==> src/rtl/gps_spi_pkg.sv <==
// Shared constants and FSM encoding for the GPS sample SPI receiver.
package gps_spi_pkg;

  typedef enum logic [1:0] {
    WAIT_IDLE = 2'd0,
    IDLE      = 2'd1,
    SHIFT     = 2'd2
  } rx_state_t;

  // Nibble fields within a received byte: sample 0 is sent first (high nibble).
  localparam int SAMPLE0_HI = 7;
  localparam int SAMPLE0_LO = 4;
  localparam int SAMPLE1_HI = 3;
  localparam int SAMPLE1_LO = 0;

  localparam int SPI_BITS  = 8;
  localparam int BIT_CNT_W = $clog2(SPI_BITS);

endpackage

==> src/rtl/sample_byte_fifo.sv <==
// Small byte FIFO between the SPI deserializer and the nibble unpacker.
// A push while full is accepted only if a pop happens in the same cycle.
module sample_byte_fifo
  import gps_spi_pkg::*;
#(
  parameter int FIFO_DEPTH = 4
) (
  input  logic                gclk,
  input  logic                grst_n,
  input  logic                push,
  input  logic [SPI_BITS-1:0] push_data,
  input  logic                pop,
  output logic [SPI_BITS-1:0] head,
  output logic                full,
  output logic                empty
);

  localparam int AW = $clog2(FIFO_DEPTH);

  logic [SPI_BITS-1:0] mem [FIFO_DEPTH];
  logic [AW:0]         wptr;
  logic [AW:0]         rptr;
  logic                wr_en;
  logic                rd_en;

  // Extra pointer bit distinguishes full from empty when the indices match.
  assign empty = (wptr == rptr);
  assign full  = (wptr[AW] != rptr[AW]) && (wptr[AW-1:0] == rptr[AW-1:0]);
  assign rd_en = pop & ~empty;
  assign wr_en = push & (~full | rd_en);
  assign head  = mem[rptr[AW-1:0]];

  // Storage: when full with a pop, the write lands in the slot being vacated.
  always_ff @(posedge gclk) begin
    if (wr_en) mem[wptr[AW-1:0]] <= push_data;
  end

  // Read/write pointers.
  always_ff @(posedge gclk or negedge grst_n) begin
    if (!grst_n) begin
      wptr <= '0;
      rptr <= '0;
    end else begin
      if (wr_en) wptr <= wptr + (AW+1)'(1);
      if (rd_en) rptr <= rptr + (AW+1)'(1);
    end
  end

endmodule

==> src/rtl/gps_spi_sample_rx.sv <==
// SPI-slave receiver for the GPS sample stream. Oversamples the SPI pins on
// the MCU clock, deserializes bytes into a FIFO and unpacks each byte into
// two 4-bit samples on a valid/ready stream.
module gps_spi_sample_rx
  import gps_spi_pkg::*;
#(
  parameter int FIFO_DEPTH = 4,
  parameter int CNT_W      = 16
) (
  input  logic             MCU_CLK_25_000,
  input  logic             RESET_N,
  input  logic             MCU_SCK,
  input  logic             MCU_SS,
  input  logic             MCU_MOSI,
  output logic [3:0]       SAMPLE_DATA,
  output logic             SAMPLE_VALID,
  input  logic             SAMPLE_READY,
  output logic             FRAME_DONE,
  output logic [CNT_W-1:0] FRAME_BYTES,
  output logic             FRAME_ERR,
  output logic             OVERFLOW,
  input  logic             OVF_CLR
);

  logic sck_m, sck_s, sck_d;
  logic ss_m, ss_s;
  logic mosi_m, mosi_s;
  logic [1:0] warm;
  logic sck_rise;

  rx_state_t            state, state_nxt;
  logic [BIT_CNT_W-1:0] bit_cnt, bit_nxt;
  logic [CNT_W-1:0]     byte_cnt, byte_nxt;
  logic [SPI_BITS-1:0]  shreg, shreg_nxt;
  logic                 push, done, err;

  logic [SPI_BITS-1:0]  head;
  logic                 full, empty;
  logic                 nib;
  logic                 accept, pop, drop;

  // Pin synchronizers. warm marks when the SS stage reflects the real pin
  // rather than its reset value, so a frame already in progress at reset
  // release is not mistaken for an idle bus.
  always_ff @(posedge MCU_CLK_25_000 or negedge RESET_N) begin
    if (!RESET_N) begin
      sck_m  <= 1'b0; sck_s  <= 1'b0; sck_d <= 1'b0;
      ss_m   <= 1'b1; ss_s   <= 1'b1;
      mosi_m <= 1'b0; mosi_s <= 1'b0;
      warm   <= 2'b00;
    end else begin
      sck_m  <= MCU_SCK;  sck_s  <= sck_m; sck_d <= sck_s;
      ss_m   <= MCU_SS;   ss_s   <= ss_m;
      mosi_m <= MCU_MOSI; mosi_s <= mosi_m;
      warm   <= {warm[0], 1'b1};
    end
  end

  assign sck_rise = sck_s & ~sck_d;

  // Frame FSM state register and counters.
  always_ff @(posedge MCU_CLK_25_000 or negedge RESET_N) begin
    if (!RESET_N) begin
      state    <= WAIT_IDLE;
      bit_cnt  <= '0;
      byte_cnt <= '0;
      shreg    <= '0;
    end else begin
      state    <= state_nxt;
      bit_cnt  <= bit_nxt;
      byte_cnt <= byte_nxt;
      shreg    <= shreg_nxt;
    end
  end

  // Next-state: shift on SCK rise first, then judge frame end on the
  // updated bit count so a coincident last-bit/SS rise ends cleanly.
  always_comb begin
    state_nxt = state;
    bit_nxt   = bit_cnt;
    byte_nxt  = byte_cnt;
    shreg_nxt = shreg;
    push      = 1'b0;
    done      = 1'b0;
    err       = 1'b0;
    case (state)
      WAIT_IDLE: if (warm[1] && ss_s) state_nxt = IDLE;
      IDLE: begin
        if (!ss_s) begin
          state_nxt = SHIFT;
          bit_nxt   = '0;
          byte_nxt  = '0;
        end
      end
      SHIFT: begin
        if (sck_rise) begin
          shreg_nxt = {shreg[SPI_BITS-2:0], mosi_s};
          if (bit_cnt == BIT_CNT_W'(SPI_BITS-1)) begin
            push    = 1'b1;
            bit_nxt = '0;
            if (byte_cnt != '1) byte_nxt = byte_cnt + CNT_W'(1);
          end else begin
            bit_nxt = bit_cnt + BIT_CNT_W'(1);
          end
        end
        if (ss_s) begin
          state_nxt = IDLE;
          if (bit_nxt == '0) done = 1'b1;
          else               err  = 1'b1;
        end
      end
      default: state_nxt = WAIT_IDLE;
    endcase
  end

  assign FRAME_DONE = done;
  assign FRAME_ERR  = err;

  // Byte count of the last cleanly ended frame.
  always_ff @(posedge MCU_CLK_25_000 or negedge RESET_N) begin
    if (!RESET_N)  FRAME_BYTES <= '0;
    else if (done) FRAME_BYTES <= byte_nxt;
  end

  sample_byte_fifo #(.FIFO_DEPTH(FIFO_DEPTH)) u_fifo (
    .gclk      (MCU_CLK_25_000),
    .grst_n    (RESET_N),
    .push      (push),
    .push_data (shreg_nxt),
    .pop       (pop),
    .head      (head),
    .full      (full),
    .empty     (empty)
  );

  // Unpacker: nib=0 presents the high nibble, nib=1 the low nibble; the
  // byte leaves the FIFO when its low nibble is accepted.
  assign SAMPLE_VALID = ~empty;
  assign accept       = SAMPLE_VALID & SAMPLE_READY;
  assign pop          = accept & nib;
  assign drop         = push & full & ~pop;
  assign SAMPLE_DATA  = empty ? 4'h0 :
                        nib   ? head[SAMPLE1_HI:SAMPLE1_LO] : head[SAMPLE0_HI:SAMPLE0_LO];

  // Nibble-select flag toggles on every accepted sample.
  always_ff @(posedge MCU_CLK_25_000 or negedge RESET_N) begin
    if (!RESET_N)    nib <= 1'b0;
    else if (accept) nib <= ~nib;
  end

  // Sticky overflow; a new drop wins over a same-cycle clear.
  always_ff @(posedge MCU_CLK_25_000 or negedge RESET_N) begin
    if (!RESET_N)     OVERFLOW <= 1'b0;
    else if (drop)    OVERFLOW <= 1'b1;
    else if (OVF_CLR) OVERFLOW <= 1'b0;
  end

endmodule

==> config.mk <==
export PLATFORM = asap7
export DESIGN_NAME = gps_spi_sample_rx
export DESIGN_NICKNAME = d
export VERILOG_FILES = /design/src/rtl/gps_spi_pkg.sv /design/src/rtl/sample_byte_fifo.sv /design/src/rtl/gps_spi_sample_rx.sv
export SDC_FILE = /design/constraint.sdc
export NUM_CORES = 1
export LEC_CHECK = 0
export BUFFER_PORTS_ARGS = -buffer_cell BUFx2_ASAP7_75t_R
export CAP_MARGIN = 20
export CORE_UTILIZATION = 38
export CORNER = TC
export DETAILED_ROUTE_END_ITERATION = 10
export GPL_ROUTABILITY_DRIVEN = 0
export GPL_TIMING_DRIVEN = 0
export SETUP_SLACK_MARGIN = 2.0
export SLEW_MARGIN = 20
export SYNTH_ARGS = -nofsm -noshare
export SYNTH_HDL_FRONTEND = slang
export SYNTH_SLANG_ARGS = --single-unit
==> constraint.sdc <==
# times in ps, capacitances in fF
create_clock -name MCU_CLK_25_000 -period 360 [get_ports MCU_CLK_25_000]
set_input_delay 36 -clock MCU_CLK_25_000 [delete_from_list [all_inputs] [get_ports MCU_CLK_25_000]]
set_output_delay 36 -clock MCU_CLK_25_000 [all_outputs]
set_load 2 [all_outputs]
==> results.md, run 1 <==
- Status: finished, final reports clean
- Worst-skew pair later-pin latency: 68 ps
- Mapped Cells: 500
- GRT Overall Usage: 0.0711
- Max Cap Viol: 0
- Clock Skews: 5.08 ps
- GRT M2 Usage: 0.176
- R2R depth: 8
- Hold depth: 3
- Num rows: 50
- Layout Nets: roughly 630
- Routed Antenna Nets: 0
- Syn_area_per_cell: 0.141 µm²
- Critical path class: reg -> out
- Worst min path class: in -> reg
- Setup total negative slack: 0 ps
- Util after Layout: 0.454
- # port buffers: 30
- Initial Utilization: 0.386
- R2R Path Start: bit_cnt[0]
- N_diodes: 0
- CTS Buf Count: 9
- Worst Setup Start Kind: register
- Worst hold margin: 7.94 ps
- Final WL: 1380 µm
- Die H: roughly 16 µm
- Largest net degree at the start of global routing: 63
- FILL cells: 933
- First-pass GRT wire length: 2230 µm
- Gr ovfl total: 0
- CP max stage cell: DFFASRHQNx1
- CTS H-tree depth: 3
- Die Width: about 16 µm
- Max Clk Rate: 2890 MHz
- Slew Limit Fails: 0
- Critical path cell sequence: BUFx6f -> OR3x1 -> BUFx6f -> NOR3x2 -> OAI21x1 -> INVx2 -> BUFx6f -> BUFx2
- Vias per inst: a little under 7
- Clock root cell: BUFx4
- Via count: 4935
- Drt drc: 0
- Reg area: about 33 µm²
- Clock Path Buffers: 2
- RSZ-0062 raised after global routing: yes
- Critical Path End Type: output pin
- Crit path from: bit_cnt[0]
- Synth Flop Type: DFFASRHQNx1
- Slew @ Worst Pin: 203 ps
- Leakage power: roughly 64 nW
- Wire length per cell: 1.89 µm
- Clk slew on worst S/H paths: 31 ps
- Area after DPL: 78.4 µm²
- M4 Use GR: 0.0175
- Power density over the cells: 10000 nW/µm²
- Gr busiest metal: M2
- Critical Path RT: 324 ps
- R2R Path End: u_fifo.wptr[2]
- Synth-to-Final Area Change: 17.6%
- Final period utilization: 0.962
- CTS tree: done
- Total die area: 244 µm²
- Core Footprint: 183 µm²
- Drt pass-1 iters: 4
- Setup crit end: FRAME_DONE
- Dpl hpwl: 1010 µm
- Most frequent CP cell: BUFx6f
- GR Util M3: 0.134
- CTS sink count: 94
- Asr flop ratio synth: 0.660
- Crit path largest cell delay: 65 ps
- Worst Path Max Fanout: 10
- Multi-input gate area: 31.8 µm²
- Synth warn: 1
- Seq/Total Area, Yosys: 0.465
- Synthesized area: 70.6 µm²
- Final Hold Vio Count: 0
- #FFs+latches synth: 94
- Design Power: 0.831 mW
- Worst relative slew slack: 0.365
- Synth unique cells: 39
- Vias in the first global route: 4431
- Final Critical Period: about 350 ps
- Worst path arrival time: 310 ps
- Final setup fails: 0
- Share of layout cells above drive strength 1: 0.288
- Post-route cell area: 83.0 µm²
- Worst VDD drop: 2.64 mV
- R2R Setup Slk: 14 ps
- IO Pins: 31
- Initial DRC Count: 129
## logic make-up (layout without fill, tap and decap cells)
group,count (synthesis),in the layout,share of synthesized area
XOR/XNOR,12,12,0.0275
AND/OR/NAND/NOR,170,170,0.231
other,1,63,0.000620
AO/OA/AOI/OAI,115,115,0.190
buffers and inverters,108,177,0.0859
flip-flops,94,94,0.465
## worst min-delay path by stage
| stage | slack, ps | end | startpoint |
|---|---|---|---|
| 6_report | 8 | OVERFLOW | SAMPLE_READY |
| 2_1_floorplan | 9 | ss_m | RESET_N |
| 3_3_place_gp | 42 | ss_m | MCU_SS |
| 4_1_cts | 0.9 | OVERFLOW | OVF_CLR |
| 5_1_grt | 4 | OVERFLOW | SAMPLE_READY |
| 3_5_place_dp | 42 | mosi_m | MCU_MOSI |
## cells in the mapped netlist (15+ instances only)
master        n  area share
OA21x2       15       0.022
DFFHQNx1     32        0.13
AO21x1       21       0.026
OR4x1        17       0.025
OR3x1        23       0.029
AND4x1       29       0.042
OA211x2      20       0.033
AND2x2       15       0.019
NAND2x1      29       0.036
BUFx2        26       0.027
DFFASRHQNx1  62        0.33
AOI21x1      28       0.046
AND3x1       17       0.021
INVx1        72       0.045
## through the flow
| stage | worst slack [ps] | cells |
|---|---|---|
| after floorplan | 28.6 | 562 |
| after global placement | 5.33 | 692 |
| after detailed placement | 3.77 | 692 |
| after CTS | -15.4 | 721 |
| after global routing | -1.37 | 731 |
| final | 13.8 | 731 |
## registers in the layout, indices dropped and copies added (netlist names), 2 cells and up
signal,flops
FRAME_BYTES,16
bit_cnt,3
byte_cnt,16
shreg,8
state,2
u_fifo.mem,32
u_fifo.rptr,3
u_fifo.wptr,3
warm,2
## cell type report
cell class,instances,area share
sequential,94,0.396
multi-input combinational,297,0.383
tap,100,0.0351
timing repair buffer,53,0.0487
clock inverter,7,0.0172
tie,63,0.0332
buffer,36,0.0379
clock buffer,9,0.0111
inverter,72,0.0383
## metal layers
layer / vias up / share of wire / wire (µm)
M1: 1920 / - / -
M2: 2775 / 0.42 / 585
M3: 207 / 0.49 / 669
M4: 33 / 0.065 / 90
M5: 0 / 0.024 / 33
M6: 0 / 0 / 0
M7: - / 0 / 0
## power by group
part	internal, mW	switching [mW]
Sequential	0.310	0.0222
Clock	0.0597	0.125
Combinational	0.151	0.163
Total	0.521	0.310
## repair_timing
| item | in CTS | in global routing |
|---|---|---|
| hold buffers | 11 | 1 |
| endpoints found under the hold margin | 19 | 1 |
| gates resized for setup | 5 | 7 |
| pin swaps | 0 | 2 |
| endpoints found under the setup margin | 6 | 11 |
| setup buffers | 2 | 9 |
## cell usage in the layout, fill, tap and decap left out, types with 9 or more instances in the layout
cell type	count
BUFx3	20
NOR2x1	13
OA211x2	20
AND5x1	10
AND2x2	15
AND4x1	29
DFFASRHQNx1	62
XNOR2x2	10
OA21x2	15
OR3x1	23
AND3x1	17
BUFx4	9
DFFHQNx1	32
INVx1	70
OR4x1	17
BUFx2	63
OAI21x1	14
NAND2x1	29
AOI21x1	28
TIEHIx1	63
AO21x1	21
## critical path: cells and delay by family, from the launching register on
kind / cells / cell delay (ps)
AOI/OAI and AO/OA: 1 / 18
DFF: 1 / 65
buffers and inverters: 5 / 106
and+or+nand+nor: 2 / 48
Note: power is estimated with default switching activity, not from simulation.
==> inputs of run 2 (changes only) <==
--- a/config.mk
+++ b/config.mk
@@ -7,7 +7,7 @@
 export LEC_CHECK = 0
 export BUFFER_PORTS_ARGS = -buffer_cell BUFx2_ASAP7_75t_R
 export CAP_MARGIN = 20
-export CORE_UTILIZATION = 38
+export CORE_UTILIZATION = 40
 export CORNER = TC
 export DETAILED_ROUTE_END_ITERATION = 10
 export GPL_ROUTABILITY_DRIVEN = 0
==> run 2 against run 1 <==
Compared with the run above: first-iteration DRC count shrank 20%; flip-flop and latch count stayed put; routed wire length grew 1.7%; clock skew down 0.068 ps; final area shrank 1.2%; critical path depth unchanged; fmax increased by 0.32%; clock-buffer cell count increased by 3; via count decreased by 0.10%; critical endpoint unchanged; sequential power is essentially flat; non-clock buffer count fell by 5.
==> results.md, run 2 (synthesis gave the netlist of run 1 again) <==
- R2R Setup Slk: between 20 and 25 ps
- Worst Path Max Fanout: 10
- Worst VDD drop: 3.44 mV
- Slew Limit Fails: 0
- Worst Setup Start Kind: register
- Final period utilization: 0.959
- N_diodes: 0
- Final setup fails: 0
- Worst relative slew slack: 0.322
- Num rows: 48
- Gr ovfl total: 0
- Via count: 4930
- Critical path class: reg -> out
- Setup crit end: FRAME_DONE
- Switch Pwr: about 0.29 mW
- Initial DRC Count: 103
- Worst path arrival time: 309 ps
- Vias per inst: between 6 and 7
- Clock root cell: BUFx4
- Power density over the cells: about 10000 nW/µm²
- Worst min path class: in -> async
- Gr busiest metal: M2
- Initial Utilization: 0.412
- Wire length per cell: 1.94 µm
- RSZ-0062 raised after global routing: no
- Final WL: 1400 µm
- Critical Path End Type: output pin
- Slew @ Worst Pin: 217 ps
- Clock Skews: 5.01 ps
- GR Util M3: 0.157
- Worst-skew pair later-pin latency: 68 ps
- M4 Use GR: 0.0149
- Max Cap Viol: 0
- Clock Power Share: 0.231
- Die Width: ~15 µm
- Post-Layout Cell Count: 722
- Status: finished, final reports clean
- # port buffers: 30
- Synth-to-Final Area Change: 16.1%
- Layout Nets: between 600 and 700
- Dpl hpwl: ~1000 µm
- CTS tree: done
- IO Pins: 31
- Dpl cells: 688
- R2R Path End: u_fifo.wptr[2]
- Flop pwr share: 0.397
- GRT M2 Usage: 0.177
- Drt drc: 0
- Max Clk Rate: 2900 MHz
- Clock Path Buffers: 2
- Vias in the first global route: between 4000 and 5000
- Largest net degree at the start of global routing: 63
- CTS Buf Count: 9
- Crit path from: bit_cnt[0]
- Die H: 15.3 µm
- CTS H-tree depth: 3
- Drt pass-1 iters: 4
- CTS sink count: 94
- WL M2: 573 µm
- Routed Antenna Nets: 0
- Setup total negative slack: 0 ps
- First-pass GRT wire length: 2250 µm
- Gate power share: 0.372
- Pint: 0.545 mW
- Total die area: roughly 230 µm²
- Critical Path RT: 324 ps
- R2R depth: 8
- Detail Route M3 WL: about 720 µm
- Most frequent cells in the layout: 70 x INVx1, 64 x BUFx2, 63 x TIEHIx1, 62 x DFFASRHQNx1, 32 x DFFHQNx1
- R2R Path Start: bit_cnt[0]
- Leakage power: around 64 nW
- Core Footprint: 171 µm²
- Final Hold Vio Count: 0
- Share of layout cells above drive strength 1: 0.283
- Switching Share: 0.351
- Max reg flops: 32
- Commonest non-fill, non-tap cell in the layout: INVx1
- Clk slew on worst S/H paths: 29 ps
- GRT Overall Usage: 0.0767
- M4 Wirelength: 73 µm
- Final Critical Period: 345 ps
run 2: cell types whose count changed in the layout (fill, tap and decap cells not counted), sizes merged:
cell	change
BUF	-2
CKINVDC	-3
run 2: power groups by stage:
| stage | Sequential, mW | Combinational (mW) | Clock, mW |
|---|---|---|---|
| detailed placement | 0.343 | 0.301 | 0 |
| floorplan | 0.340 | 0.236 | 0 |
| global route | 0.336 | 0.327 | 0.208 |
| global placement | 0.343 | 0.299 | 0 |
| finish | 0.333 | 0.312 | 0.194 |
| CTS | 0.334 | 0.309 | 0.197 |
run 2: worst min path at each step:
stage | start | endpoint | slack (ps) | depth (start not counted)
final | RESET_N | FRAME_BYTES[8] | 6 | 2
after global routing | SAMPLE_READY | OVERFLOW | 5 | 3
after CTS | OVF_CLR | OVERFLOW | 1 | 4
after detailed placement | MCU_SS | ss_m | 41 | 1
after global placement | MCU_SS | ss_m | 42 | 1
after floorplan | RESET_N | ss_m | 9 | 0
run 2: layout make-up:
class                           count  area [µm²]
Clock inverter                      4       0.365
Multi-Input combinational cell    297        31.8
Fill cell                         917        89.5
Tie cell                           63        2.76
Tap cell                           96        2.80
Inverter                           72        3.18
Clock buffer                       12        1.52
Buffer                             36        3.15
Sequential cell                    94        32.8
Timing Repair Buffer               48        3.60
run 2: layer usage:
layer,share of wire,vias up
M4,0.052,33
M1,-,1910
M2,0.41,2800
M7,0,-
M3,0.51,187
M6,0,0
M5,0.026,0
run 2: stage by stage:
stage | setup slack, ps | utilization | instance area [µm²] | hold slack [ps] | power, mW
floorplan | 28.6 | - | 73.3 | 9.33 | 0.577
global placement | 5.92 | 0.457 | 78.3 | 41.6 | 0.642
detailed placement | 3.40 | 0.457 | 78.3 | 41.5 | 0.645
CTS | 2.29 | 0.475 | 81.5 | 1.10 | 0.840
global route | 1.35 | 0.478 | 82.0 | 5.25 | 0.870
finish | 14.9 | 0.478 | 82.0 | 5.52 | 0.840
run 2: critical path: stages, from the launching register on:
cell         delay, ps
DFFASRHQNx1         64
BUFx6f              25
OR3x1               31
BUFx6f              23
NOR3x2              18
OAI21x1             17
INVx2               13
BUFx6f              22
BUFx2               24
run 2: timing repair:
action,4_1_cts,5_1_grt
gates resized for setup,8,4
endpoints found under the setup margin,6,8
hold endpoints to repair,7,1
setup buffers,3,3
hold buffers,11,1
pin swaps,1,2
==> inputs of run 3 (changes only) <==
--- a/config.mk
+++ b/config.mk
@@ -17,3 +17,4 @@
 export SYNTH_ARGS = -nofsm -noshare
 export SYNTH_HDL_FRONTEND = slang
 export SYNTH_SLANG_ARGS = --single-unit
+export TNS_END_PERCENT = 30
==> constraint.sdc (replaced) <==
# times in ps, capacitances in fF
create_clock -name MCU_CLK_25_000 -period 360 [get_ports MCU_CLK_25_000]
set_input_delay 36 -clock MCU_CLK_25_000 [delete_from_list [all_inputs] [get_ports MCU_CLK_25_000]]
set_output_delay 36 -clock MCU_CLK_25_000 [all_outputs]
set_load 5 [all_outputs]
==> run 3 against run 2 <==
Compared with the run above: clock-buffer cell count unchanged; critical endpoint unchanged; worst hold slack hardly changed; register-to-register slack got worse by 2 ps; combinational power is 10% higher; non-clock buffer count down 1; global-route usage did not move.
==> results.md, run 3 (synthesis gave the netlist of run 1 again) <==
- Status: finished, final reports clean
- Detail Route M3 WL: 714 µm
- Max reg flops: 32
- N_diodes: 0
- Most frequent cells in the layout: 70 x INVx1, 63 x TIEHIx1, 62 x DFFASRHQNx1, 61 x BUFx2, 32 x DFFHQNx1
- Final period utilization: 0.976
- Wire length per cell: 1.95 µm
- Final setup fails: 0
- Vias per inst: 6.91
- Share of layout cells above drive strength 1: 0.282
- Setup crit end: FRAME_DONE
- First-pass GRT wire length: approximately 2300 µm
- Gr ovfl total: 0
- Switch Pwr: roughly 0.33 mW
- # port buffers: 30
- Worst path arrival time: 315 ps
- Final Critical Period: 351 ps
- Drt drc: 0
- Critical path class: reg -> out
- CP max stage cell: DFFASRHQNx1
- RSZ-0062 raised after global routing: yes
- R2R Path End: u_fifo.wptr[2]
- CTS Buf Count: 9
- Crit path from: bit_cnt[0]
- Reg area: 32.8 µm²
- Die Width: about 15 µm
- Synth-to-Final Area Change: 16.1%
- Clock Path Buffers: 2
- Initial Utilization: 0.412
- Final WL: 1400 µm
- Clock Skews: 5.12 ps
- IO Pins: 31
- Critical path cell sequence: BUFx6f -> OR3x1 -> BUFx6f -> NOR3x2 -> OAI21x1 -> INVx2 -> BUFx4f -> BUFx4f
- R2R Path Start: bit_cnt[0]
- Layout Nets: 627
- Switching Share: 0.374
- Worst VDD drop: between 3 and 4 mV
- Power density over the cells: 10600 nW/µm²
- Via count: 4984
- Routed Antenna Nets: 0
- Dpl hpwl: between 1000 and 1500 µm
- Worst min path class: in -> async
- Slew @ Worst Pin: roughly 220 ps
- Crit path largest cell delay: around 64 ps
- Critical Path RT: 324 ps
- Pint: about 0.55 mW
- CTS H-tree depth: 3
- Max Cap Viol: 0
- Critical Path End Type: output pin
- Max Clk Rate: 2850 MHz
- Die H: ~15 µm
- Clock root cell: BUFx4
- R2R Setup Slk: 19 ps
- Worst Path Max Fanout: 10
- Setup total negative slack: 0 ps
- FILL cells: 921
- CTS sink count: 94
- Initial DRC Count: between 100 and 150
- Commonest non-fill, non-tap cell in the layout: INVx1
- WL M2: ~580 µm
- Gate power share: 0.394
- Total die area: 234 µm²
- GRT Overall Usage: 0.0767
- Worst-skew pair later-pin latency: 68 ps
- Slew Limit Fails: 0
- Clk slew on worst S/H paths: 29 ps
- Post-route cell area: 82.0 µm²
- Util after Layout: 0.478
- R2R depth: 8
- Worst relative slew slack: 0.324
- Multi-input gate area: 31.8 µm²
- CTS tree: done
- Num rows: 48
- M4 Wirelength: 76 µm
- Largest net degree at the start of global routing: 63
- Leakage power: 63.5 nW
- Core Footprint: 171 µm²
- Drt pass-1 iters: 4
- Vias in the first global route: ~4600
- Flop pwr share: 0.383
- Area after DPL: around 78 µm²
- Worst Setup Start Kind: register
- Clock Power Share: 0.223
- Final Hold Vio Count: 0
[run 3: cell types whose count changed in the layout (fill, tap and decap cells not counted)]
cell	change
BUFx4f	+3
BUFx6f	-1
BUFx2	-3
[run 3: worst max-delay path, delay by kind of cell, from the launching register on]
family | cells | cell delay, ps
buffers and inverters | 5 | 113
and+or+nand+nor | 2 | 49
AOI/OAI and AO/OA | 1 | 17
DFF | 1 | 64
[run 3: final cells by class]
| cell class | count | share of cell area |
|---|---|---|
| sequential | 94 | 0.401 |
| multi-input combinational | 297 | 0.388 |
| timing repair buffer | 47 | 0.0434 |
| buffer | 36 | 0.0388 |
| inverter | 72 | 0.0388 |
| tap | 96 | 0.0342 |
| tie | 63 | 0.0336 |
| clock buffer | 12 | 0.0185 |
| clock inverter | 4 | 0.00445 |
[run 3: timing repair]
action                     4_1_cts  5_1_grt
hold endpoints to repair         7        1
pin swaps                        1        1
setup buffers                    3        2
gates resized for setup         10        6
hold buffers                    11        1
setup endpoints to repair        6        8
[run 3: metal layers]
metal | global-route usage | share of wire
M7 | 0 | 0
M6 | 0 | 0
M5 | 0.0252 | 0.026
M4 | 0.0149 | 0.054
M3 | 0.157 | 0.51
M2 | 0.177 | 0.41
[run 3: worst min-delay path by stage]
stage	to	depth (start not counted)	slack, ps
final	FRAME_BYTES[8]	2	6
after global routing	OVERFLOW	3	5
after CTS	OVERFLOW	4	1
after detailed placement	ss_m	1	41
after global placement	ss_m	1	42
after floorplan	ss_m	0	9
[run 3: through the flow]
stage                     cells  setup slack (ps)  total power, mW  hold WS, ps
after floorplan             562              28.6            0.608         9.33
final                       721              8.56            0.872         5.54
after global placement      688              5.92            0.674         41.6
after detailed placement    688              3.40            0.677         41.5
after CTS                   718             -3.08            0.872         1.10
after global routing        721             -5.47            0.903         5.25
[run 3: power groups by stage]
stage	registers (mW)	logic (mW)	clock network, mW
2_1_floorplan	0.340	0.268	0
3_3_place_gp	0.343	0.331	0
3_5_place_dp	0.343	0.333	0
4_1_cts	0.334	0.341	0.197
5_1_grt	0.336	0.359	0.208
6_report	0.334	0.344	0.195
